--- src/rtl/r7_uart_reporter.sv ---
// rtl/r7_uart_reporter.sv - reports each new r7 value from the core as two 8N1 UART bytes
//
// Watches r7_data for changes, holds the newest value in a one-deep capture
// register and sends it on tx as two 8N1 bytes, high byte first.
//
// Ports:
//   clock       system clock, rising edge
//   reset       asynchronous active-low reset
//   r7_data     r7 value from the CPU core (same clock domain)
//   tx          UART serial out, idle high, driven from a flop
//   busy        high while a two-byte frame is on the line
//   pending     capture register holds a value not yet started
//   drop_count  captured values overwritten before being sent (saturating)
module r7_uart_reporter #(
  parameter int CLKS_PER_BIT = 868,
  parameter int DROP_WIDTH   = 8
) (
  input  logic                  clock,
  input  logic                  reset,
  input  logic [15:0]           r7_data,
  output logic                  tx,
  output logic                  busy,
  output logic                  pending,
  output logic [DROP_WIDTH-1:0] drop_count
);

  typedef enum logic [1:0] {S_IDLE, S_START, S_DATA, S_STOP} state_t;

  localparam logic [15:0] BAUD_LAST = 16'(CLKS_PER_BIT - 1);

  state_t      state, state_next;
  logic [15:0] last_seen, cap_val, shift_word;
  logic [15:0] baud_cnt, baud_cnt_next;
  logic [2:0]  bit_idx, bit_idx_next;
  logic        byte_hi, byte_hi_next;
  logic        capture, load, baud_done;
  logic        tx_next, busy_next;
  logic [15:0] word_next;
  logic [7:0]  byte_next;

  assign capture   = (r7_data != last_seen);
  assign load      = (state == S_IDLE) && pending;
  assign baud_done = (baud_cnt == BAUD_LAST);

  // State register
  always_ff @(posedge clock or negedge reset) begin
    if (!reset) state <= S_IDLE;
    else        state <= state_next;
  end

  // Next-state logic, including the bit timing counters
  always_comb begin
    state_next    = state;
    baud_cnt_next = baud_cnt;
    bit_idx_next  = bit_idx;
    byte_hi_next  = byte_hi;
    case (state)
      S_IDLE: begin
        if (pending) begin
          state_next    = S_START;
          baud_cnt_next = 16'd0;
          bit_idx_next  = 3'd0;
          byte_hi_next  = 1'b1;
        end
      end
      S_START: begin
        if (baud_done) begin
          state_next    = S_DATA;
          baud_cnt_next = 16'd0;
          bit_idx_next  = 3'd0;
        end else begin
          baud_cnt_next = baud_cnt + 16'd1;
        end
      end
      S_DATA: begin
        if (baud_done) begin
          baud_cnt_next = 16'd0;
          if (bit_idx == 3'd7) state_next   = S_STOP;
          else                 bit_idx_next = bit_idx + 3'd1;
        end else begin
          baud_cnt_next = baud_cnt + 16'd1;
        end
      end
      S_STOP: begin
        if (baud_done) begin
          baud_cnt_next = 16'd0;
          // High byte chains straight into the low byte's start bit
          if (byte_hi) begin
            state_next   = S_START;
            byte_hi_next = 1'b0;
          end else begin
            state_next   = S_IDLE;
          end
        end else begin
          baud_cnt_next = baud_cnt + 16'd1;
        end
      end
      default: state_next = S_IDLE;
    endcase
  end

  // Output logic: tx and busy are computed from the next state so their
  // flops present the new line level in the same cycle the state changes.
  always_comb begin
    word_next = load ? cap_val : shift_word;
    byte_next = byte_hi_next ? word_next[15:8] : word_next[7:0];
    busy_next = (state_next != S_IDLE);
    case (state_next)
      S_START: tx_next = 1'b0;
      S_DATA:  tx_next = byte_next[bit_idx_next];
      default: tx_next = 1'b1;
    endcase
  end

  // Datapath and output flops
  always_ff @(posedge clock or negedge reset) begin
    if (!reset) begin
      baud_cnt   <= 16'd0;
      bit_idx    <= 3'd0;
      byte_hi    <= 1'b1;
      shift_word <= 16'd0;
      tx         <= 1'b1;
      busy       <= 1'b0;
      last_seen  <= 16'd0;
      cap_val    <= 16'd0;
      pending    <= 1'b0;
      drop_count <= '0;
    end else begin
      baud_cnt <= baud_cnt_next;
      bit_idx  <= bit_idx_next;
      byte_hi  <= byte_hi_next;
      tx       <= tx_next;
      busy     <= busy_next;
      // A load always takes the value held before any same-cycle capture
      if (load) shift_word <= cap_val;
      // Capture sets pending even when a load clears it in the same cycle
      if (capture) begin
        last_seen <= r7_data;
        cap_val   <= r7_data;
        pending   <= 1'b1;
      end else if (load) begin
        pending   <= 1'b0;
      end
      if (capture && pending && !load && (drop_count != {DROP_WIDTH{1'b1}}))
        drop_count <= drop_count + 1'b1;
    end
  end

endmodule
--- config.mk ---
export PLATFORM = ihp-sg13g2
export DESIGN_NAME = r7_uart_reporter
export DESIGN_NICKNAME = d
export VERILOG_FILES = /design/src/rtl/r7_uart_reporter.sv
export SDC_FILE = /design/constraint.sdc
export NUM_CORES = 1
export LEC_CHECK = 0
export CAP_MARGIN = 40
export CORE_MARGIN = 22
export CORE_UTILIZATION = 66
export DETAILED_ROUTE_END_ITERATION = 16
export DONT_BUFFER_PORTS = 1
export PLACE_DENSITY = 0.86
export SYNTH_ARGS = -nofsm -noshare
export SYNTH_HDL_FRONTEND = slang
export SYNTH_SLANG_ARGS = --single-unit
--- constraint.sdc ---
create_clock -name clock -period 2.8 [get_ports clock]
set_input_delay 0.14 -clock clock [delete_from_list [all_inputs] [get_ports clock]]
set_output_delay 0.14 -clock clock [all_outputs]
set_load 0.02 [all_outputs]
==> metrics.txt, run 1 <==
run status=finished, violations left; failing checks=fanout limit; initial antenna violation count=0; gpl congestion=0.502; Die Area=roughly 19000 sq um; DR DRC count=0; CP dominant cell by count=o21ai_1; Routed wire per std cell=about 33 um; share of layout cells above drive strength 1=0.0652; max-fanout violation count=1; fillers=273; Port-buffer cells=0; clock tree buffer depth=2; worst min-delay path class=input port to register; startpoint types=register; Root Driver=buf_4; synth unique cells=32; Seq/Total Area, Yosys=0.555; clock latency on the worst-skew pair=approximately 0.33 ns; clock sinks=65; FF-to-FF setup slack=0.74 ns; dpl hpwl=6.15 mm; post-route ant nets=0; largest net degree at the start of global routing=66; Finished Core Util=0.761; Starting DRT DRC Count=189; Pwr Density=345 nW/um^2; H-Tree Level Count=4; first-pass GRT wire length=16.0 mm; vias in the first global route=2409; Vias=2635; beginning of the worst register-to-register path=baud_cnt[0]; TritonCTS clock tree=done; critical path required time=3.01 ns; Placeable Area=8450 sq um; Hold Startpoint=r7_data[4]; Via-to-Cell Ratio=7.46; Yosys warnings=1; max-slew violations=0; RSZ-0062 raised after global routing=false; Tapcell Cnt=0; Rel. slew slack=0.822; Final Hold Vio Count=0; slew at the pin with the worst max-slew slack=0.447 ns; Initial Utilization=0.680; hold worst-path end=pending; minimum clock period=2.06 ns; Final Setup Violations=0; kind of critical path=register to register; CP top delay family=simple AND/OR/NAND/NOR gates; FF-to-FF path depth=7; Die Wd=137 um; critical path cell sequence=nand3b_1, nor4_2, nand2_1, o21ai_1, mux4_1, a221oi_1, o21ai_1; Synth Area per Inst=18.4 sq um; CP peak stage delay=0.37 ns; hold path depth=4; highest clock rate=486 MHz; syn nets=330; post-route design area=between 6000 and 7000 sq um; Area growth syn-to-layout=12.0%; clock-pin slew on the worst setup and hold paths=roughly 0.030 ns; Num CTS Buffers=17; max cap viols=0; Overflow after GRT=0; Post-synth top flop=dfrbpq_1; Max VDD drop=4.92 mV; CP max stage cell=nor4_2; Final #Nets=358; Die Y=137 um; Setup crit end kind=register; hold slack=0.0853 ns; Placed Area=5600 sq um; Setup TNS=0 ns; FP Rows=24; crit share post-route=0.735; Crit Path Max Fanout=7; Leak Pwr=0.185 uW; drt total wl=11.7 mm; Worst Skew=0.00521 ns; Pre-antenna DRT Iters=5; Boundary Pins=29; Worst Path Buf+Inv=0; Critical R2R Capture=tx; ant diodes=0; Critical Path AT=around 2.3 ns; Synth Instances=312; count of state elements after synthesis=between 60 and 70; Post-Synthesis Cell Area=5740 sq um; GRT Overall Usage=0.0759
[repair_timing]
action / 4_1_cts / 5_1_grt
hold buffers: 17 / 0
setup buffers: 0 / 0
gates resized for setup: 0 / 0
endpoints found under the hold margin: 81 / 0
[layer usage]
metal / vias to the layer above / part of all wire / wire, um / GRT usage
Metal5: - / 0.0023 / 27 / 0
Metal2: 1246 / 0.54 / 6320 / 0.211
Metal4: 6 / 0.083 / 971 / 0.000737
Metal3: 189 / 0.37 / 4340 / 0.105
Metal1: 1194 / - / - / -
[worst max-delay path by stage]
stage	startpoint	end	slack [ns]	cells past startpoint
5_1_grt	baud_cnt[0]	tx	0.60	7
3_5_place_dp	baud_cnt[0]	tx	0.89	7
3_3_place_gp	baud_cnt[0]	tx	0.96	7
4_1_cts	baud_cnt[0]	tx	0.86	7
6_report	baud_cnt[0]	tx	0.74	7
2_1_floorplan	baud_cnt[0]	tx	1.12	7
[sequential cells by signal (all words and copies together) (netlist names)]
signal	flops
baud_cnt	16
cap_val	16
shift_word	16
drop_count	8
bit_idx	3
state	2
busy	1
byte_hi	1
pending	1
tx	1
[logic make-up (layout without fill, tap and decap cells)]
kind of cell    count (synthesis)  count (layout)  synth area share
simple gates                  116             116             0.193
flops                          65              65             0.555
compound gates                 48              48            0.0809
buf+inv                        43              84            0.0493
xor+xnor                       23              23            0.0581
mux                            17              17            0.0645
[cell type report]
type	instances	area, sq um	share of cell area
sequential	65	3180	0.495
inverter	19	103	0.0161
clock buffer	17	392	0.0609
clock inverter	15	81.6	0.0127
timing repair buffer	33	394	0.0612
multi-input combinational	204	2280	0.354
[placed cells by master (no fill, tap or decap), drive strengths merged, types with 8 or more instances in the layout]
cell	count
dlygate4sd3	17
o21ai	24
nand3	11
xnor2	22
nand2b	8
buf	33
inv	34
mux2	14
and2	13
nor2	16
a21oi	17
dfrbpq	65
nand2	23
nand4	15
[cells in the mapped netlist, drive strengths merged, types with 2 or more instances]
library cell	count	share of area
a21o	4	0.0088
a21oi	17	0.028
a22oi	2	0.0038
and2	13	0.021
and3	3	0.0066
and4	4	0.010
buf	24	0.031
dfrbpq	65	0.55
inv	19	0.018
mux2	14	0.045
mux4	3	0.020
nand2	23	0.029
nand2b	8	0.013
nand3	11	0.017
nand3b	2	0.0044
nand4	15	0.028
nor2	16	0.021
nor2b	5	0.0079
nor3	4	0.0063
nor4	7	0.019
o21ai	24	0.038
or2	3	0.0047
xnor2	22	0.056
[worst register-to-register path, delay by kind of cell, from the launching register on]
| family | cells | stage delay [ns] |
|---|---|---|
| AO/OA/AOI/OAI | 3 | 0.57 |
| flip-flops | 1 | 0.24 |
| multiplexers | 1 | 0.32 |
| AND/OR/NAND/NOR | 3 | 0.81 |
[through the flow]
| stage | total power [uW] | std cells | worst slack [ns] |
|---|---|---|---|
| after detailed placement | 1440 | 293 | 0.890 |
| after CTS | 2190 | 342 | 0.862 |
| after floorplan | 1420 | 312 | 1.12 |
| final | 2220 | 353 | 0.742 |
| after global routing | 2270 | 353 | 0.596 |
| after global placement | 1440 | 293 | 0.961 |
[report_power, final]
| part | total (uW) | internal, uW | switching (uW) |
|---|---|---|---|
| sequential | 1380 | 1310 | 72.1 |
| clock | 738 | 446 | 292 |
| combinational | 101 | 52.2 | 48.5 |
| total | 2220 | 1800 | 413 |
Power figures use the tool's default switching activity.
==> inputs of run 2 (changes only) <==
Settings changed: ABC_AREA from default to 1, CORE_UTILIZATION 66 to 61, PLACE_DENSITY 0.86 to 0.81.
Clock period 2.8 ns to 2.1 ns, I/O delays scaled along.
==> metrics.txt, run 2 <==
crit share post-route=0.820 (was 0.735); syn nets=369 (was 330); Crit Path Max Fanout=8 (was 7); Setup TNS=0 ns (unchanged); slew at the pin with the worst max-slew slack=0.250 ns (was 0.447 ns); H-Tree Level Count=4 (unchanged); Leak Pwr=0.215 uW (was 0.185 uW); Post-synth top flop=dfrbpq_1 (unchanged); max-slew violations=0 (unchanged); Post-Synthesis Cell Area=5690 sq um (was 5740 sq um); RSZ-0062 raised after global routing=false (unchanged); Sw Share=0.186 (about the same); Setup crit end kind=register (unchanged); DR DRC count=0 (unchanged); Port-buffer cells=0 (unchanged); highest clock rate=581 MHz (was 486 MHz); sequential group share of total power=0.630 (was 0.622); cell accounting for the most synthesized area=dfrbpq_1 (unchanged); commonest cells in the synthesized netlist=dfrbpq_1, inv_1, nand3_1 (was dfrbpq_1, o21ai_1, nand2_1); clock sinks=65 (unchanged); GRT Overall Usage=0.0627 (was 0.0759); count of state elements after synthesis=65 (unchanged); Post-Place Cells=338 (was 293); Overflow after GRT=0 (unchanged); FP Rows=25 (was 24); critical path required time=2.30 ns (was 3.01 ns); Routed wire per std cell=22.1 um (was 33.0 um); Die Area=19800 sq um (was 18800 sq um); TritonCTS clock tree=done (unchanged); cell with the most instances after synthesis=dfrbpq_1 (unchanged); biggest regs=baud_cnt (16), cap_val (16), shift_word (16) (unchanged); startpoint types=register (unchanged); ant diodes=0 (unchanged); Comb power frac=0.064 (was 0.045); largest net degree at the start of global routing=66 (unchanged); Final Hold Vio Count=0 (unchanged); most frequent cells in the layout=inv_1, dfrbpq_1, nand3_1 (was dfrbpq_1, inv_1, o21ai_1); Pwr Density=489 nW/um^2 (was 345 nW/um^2); Worst Skew=0.00388 ns (was 0.00521 ns); failing checks=fanout limit (unchanged); initial antenna violation count=0 (unchanged); Initial Utilization=0.624 (was 0.680); global-route Metal3 utilization=0.0978 (was 0.105); Tapcell Cnt=0 (unchanged); Max VDD drop=3.18 mV (was 4.92 mV); Num CTS Buffers=17 (unchanged); clock tree buffer depth=2 (unchanged); Vias=2334 (was 2635); minimum clock period=1.72 ns (was 2.06 ns); Yosys warnings=1 (unchanged); vias in the first global route=2321 (was 2409); clock latency on the worst-skew pair=0.33 ns (about the same); worst min-delay path class=input port to register (unchanged); Boundary Pins=29 (unchanged); gr busiest metal=Metal2 (unchanged); P_sw=583 uW (was 413 uW); Starting DRT DRC Count=127 (was 189); run status=finished, violations left (unchanged); drt total wl=8.79 mm (was 11.7 mm); Synth top area share=0.559 (was 0.555); Final Setup Violations=0 (unchanged); Seq/Total Area, Yosys=0.559 (was 0.555); max-fanout violation count=1 (unchanged); first-pass GRT wire length=13.8 mm (was 16.0 mm); Placeable Area=9120 sq um (was 8450 sq um); dpl hpwl=5.86 mm (was 6.15 mm); Area growth syn-to-layout=12.3% (was 12.0%); setup repair bufs after CTS=0 (unchanged); Final #Nets=403 (was 358); Synth Instances=351 (was 312); Critical Path AT=1.93 ns (was 2.27 ns); gpl congestion=0.495 (was 0.502); Die Wd=141 um (was 137 um); Internal=2540 uW (was 1800 uW); CTS resizes=0 (unchanged); Metal4 Use GR=0.000954 (was 0.000737); max cap viols=0 (unchanged); non-filler cells, final=398 (was 353); Die Y=141 um (was 137 um); share of layout cells above drive strength 1=0.108 (was 0.0652); CTS Hold Bufs=17 (unchanged); Rel. slew slack=0.900 (was 0.822); Via-to-Cell Ratio=5.86 (was 7.46); clock share of power=0.305 (was 0.333); synth unique cells=27 (was 32); clock-pin slew on the worst setup and hold paths=0.03 ns (about the same); Synth Area per Inst=16.2 sq um (was 18.4 sq um); largest cells by area after synthesis=dfrbpq_1, nand3_1, inv_1 (was dfrbpq_1, xnor2_1, mux2_1); Pre-antenna DRT Iters=4 (was 5); post-route ant nets=0 (unchanged); kind of critical path=register to register (unchanged); Root Driver=buf_4 (unchanged); Metal2 GRT Util=0.160 (was 0.211)
[run 2: kinds of logic (layout without fill, tap and decap cells)]
| group | count (synthesis) | after routing | share of synthesized area |
|---|---|---|---|
| XOR/XNOR | 16 | 16 | 0.0408 |
| flip-flops | 65 | 65 | 0.559 |
| buffers and inverters | 75 | 122 | 0.0860 |
| AND/OR/NAND/NOR | 144 | 144 | 0.223 |
| AO/OA/AOI/OAI | 51 | 51 | 0.0905 |
[run 2: worst max-delay path, cell delays in order (launching register included)]
cell      delay, ns
dfrbpq_1       0.21
nor2_2         0.18
inv_2          0.09
nor2_2         0.13
inv_2          0.10
buf_1          0.16
buf_1          0.15
o21ai_1        0.13
nand3_1        0.11
nand3_1        0.06
nand3_1        0.08
nand3_1        0.05
nand3_1        0.08
a21oi_1        0.07
[run 2: worst paths after layout]
path	from	to	slack, ns	depth (start not counted)
setup / recovery	state[0]	tx	0.38	13
hold / removal	r7_data[11]	pending	0.1	3
setup reg to reg	state[0]	tx	0.38	13
hold reg to reg	baud_cnt[15]	baud_cnt[15]	0.30	1
max in group asynchronous	reset	shift_word[12]	1.12	4
min in group asynchronous	reset	baud_cnt[6]	0.44	2
[run 2: per-layer routing]
layer	wire length, um	up-vias	share of wire
Metal5	0	-	0
Metal4	196	0	0.022
Metal3	3890	42	0.44
Metal2	4710	1042	0.54
Metal1	-	1250	-
[run 2: cell type report]
class	count	area [sq um]
Clock buffer	17	392
Clock inverter	15	81.6
Fill cell	405	2720
Inverter	53	294
Multi-Input combinational cell	211	2020
Sequential cell	65	3180
Timing Repair Buffer	37	423
[run 2: per-stage QoR]
stage,setup slack (ns),hold WS [ns],power (uW),utilization,instance area [sq um]
floorplan,0.804,0.188,2100,-,5690
global placement,0.504,0.138,2140,0.610,5560
finish,0.378,0.0991,3130,0.701,6390
CTS,0.277,0.105,3150,0.693,6310
global route,0.198,0.0997,3240,0.701,6390
detailed placement,0.403,0.138,2150,0.610,5560
[run 2: power by group through the flow]
stage | Sequential (uW) | Clock [uW] | Combinational (uW)
after floorplan | 1960 | 0 | 143
after global placement | 1990 | 0 | 154
after detailed placement | 1990 | 0 | 161
after CTS | 1980 | 975 | 195
after global routing | 1990 | 1020 | 229
final | 1970 | 954 | 201
==> inputs of run 3 (changes only) <==
Clock period 2.1 ns to 1.6 ns, I/O delays scaled along.
==> metrics.txt, run 3 (synthesis gave the netlist of run 2 again) <==
run status=finished, violations left (unchanged); failing checks=fanout limit (unchanged); Die Wd=141 um (unchanged); largest net degree at the start of global routing=66 (unchanged); initial antenna violation count=0 (unchanged); Area growth syn-to-layout=13.3% (was 12.3%); Sequential Area=3190 sq um (was 3180 sq um); kind of critical path=register to register (unchanged); clock latency on the worst-skew pair=0.32 ns (was 0.33 ns); Pre-antenna DRT Iters=4 (unchanged); startpoint types=register (unchanged); Finished Core Util=0.708 (was 0.701); vias in the first global route=2278 (was 2321); Routed wire per std cell=21.8 um (was 22.1 um); slew at the pin with the worst max-slew slack=0.236 ns (was 0.250 ns); Setup crit end kind=register (unchanged); Rel. slew slack=0.906 (was 0.900); Post-Place Cells=341 (was 338); Starting DRT DRC Count=135 (was 127); H-Tree Level Count=4 (unchanged); gpl congestion=0.495 (about the same); area of the multi-input gates=2020 sq um (unchanged); Port-buffer cells=0 (unchanged); critical path required time=1.81 ns (was 2.30 ns); drt total wl=8.66 mm (was 8.79 mm); Root Driver=buf_4 (unchanged); Final Setup Violations=0 (unchanged); post-route ant nets=0 (unchanged); crit share post-route=0.938 (was 0.820); Initial Utilization=0.624 (unchanged); Boundary Pins=29 (unchanged); Final #Nets=403 (unchanged); Die Area=19800 sq um (unchanged); Worst Skew=0.00240 ns (was 0.00388 ns); Pwr Total=4100 uW (was 3130 uW); most common cell after layout, fill and taps aside=inv_1; highest clock rate=667 MHz (was 581 MHz); ant diodes=0 (unchanged); Final Hold Vio Count=0 (unchanged); biggest regs=baud_cnt (16), cap_val (16), shift_word (16) (unchanged); first-pass GRT wire length=13.8 mm (about the same); max-slew violations=0 (unchanged); max-fanout violation count=2 (was 1); share of layout cells above drive strength 1=0.131 (was 0.108); minimum clock period=1.50 ns (was 1.72 ns); Max VDD drop=5.97 mV (was 3.18 mV); dpl hpwl=6.01 mm (was 5.86 mm); most frequent cells in the layout=inv_1, dfrbpq_1, nand3_1 (unchanged); FF-to-FF setup slack=0.1 ns (was 0.38 ns); Pwr Density=635 nW/um^2 (was 489 nW/um^2); Die Y=141 um (unchanged); DR DRC count=0 (unchanged); GRT Overall Usage=0.0626 (was 0.0627); FP Rows=25 (unchanged); non-filler cells, final=398 (unchanged); fillers=397 (was 405); Crit Path Max Fanout=4 (was 8); worst min-delay path class=input port to register (unchanged); Vias=2309 (was 2334); TritonCTS clock tree=done (unchanged); clock sinks=65 (unchanged); Tapcell Cnt=0 (unchanged); Placeable Area=9120 sq um (unchanged); Via-to-Cell Ratio=5.80 (was 5.86); Overflow after GRT=0 (unchanged); Critical Path AT=1.71 ns (was 1.93 ns); clock-pin slew on the worst setup and hold paths=0.03 ns (about the same); Num CTS Buffers=17 (unchanged); Leak Pwr=0.215 uW (about the same); max cap viols=0 (unchanged); clock tree buffer depth=2 (unchanged)
-- run 3: cell types whose count changed in the layout (fill, tap and decap cells not counted) --
cell / delta
buf_1: -6
buf_2: +4
dfrbpq_1: -3
dfrbpq_2: +3
buf_16: +1
buf_4: +1
-- run 3: critical path, cell delays in order, from the launching register on --
cell and delay [ns]:
dfrbpq_2 0.20, nand2_2 0.06, inv_2 0.05, nand2_2 0.06, nor2b_2 0.07, nand2_2 0.06
nor2_2 0.08, nand2_2 0.07, nor2b_2 0.07, nand2_2 0.09, nor3_2 0.13, nand2_2 0.08
nor2_2 0.10, nand2_2 0.08, nor2b_2 0.08, a21oi_2 0.05, nor2_2 0.05
-- run 3: worst paths after layout --
kind	startpoint	end	cells after the start
worst max register to register	baud_cnt[0]	baud_cnt[14]	16
worst min register to register	baud_cnt[15]	baud_cnt[15]	1
worst max-delay path	baud_cnt[0]	baud_cnt[14]	16
max in group asynchronous	reset	cap_val[1]	2
min in group asynchronous	reset	drop_count[1]	2
worst min-delay path	r7_data[10]	pending	4
-- run 3: layer usage --
metal	track usage	wire, um	vias to the layer above
Metal2	0.164	4880	1025
Metal3	0.0945	3610	38
Metal1	-	-	1246
Metal5	0	0	-
Metal4	0.000477	168	0
-- run 3: repair_timing --
action / CTS / global route
hold buffers: 16 / 2
setup buffers: 0 / 7
setup endpoints to repair: 0 / 3
gates resized for setup: 0 / 9
endpoints found under the hold margin: 81 / 65
-- run 3: per-stage QoR --
stage	hold slack, ns	area (sq um)	TNS [ns]	worst slack, ns
floorplan	0.163	5690	0	0.304
global placement	0.113	5580	0	0.153
detailed placement	0.113	5580	0	0.108
CTS	-0.137	6320	0	0.0811
global route	0.0777	6450	-0.0234	-0.0177
finish	0.0761	6450	0	0.0999
-- run 3: cell type report --
cell class | count | share of cell area
Multi-Input combinational cell | 211 | 0.313
Sequential cell | 65 | 0.494
Clock inverter | 15 | 0.0127
Timing Repair Buffer | 37 | 0.0737
Inverter | 53 | 0.0456
Clock buffer | 17 | 0.0607
-- run 3: where the power goes --
part | internal (uW) | total (uW) | switching [uW]
clock | 779 | 1240 | 464
sequential | 2420 | 2590 | 166
combinational | 139 | 264 | 124
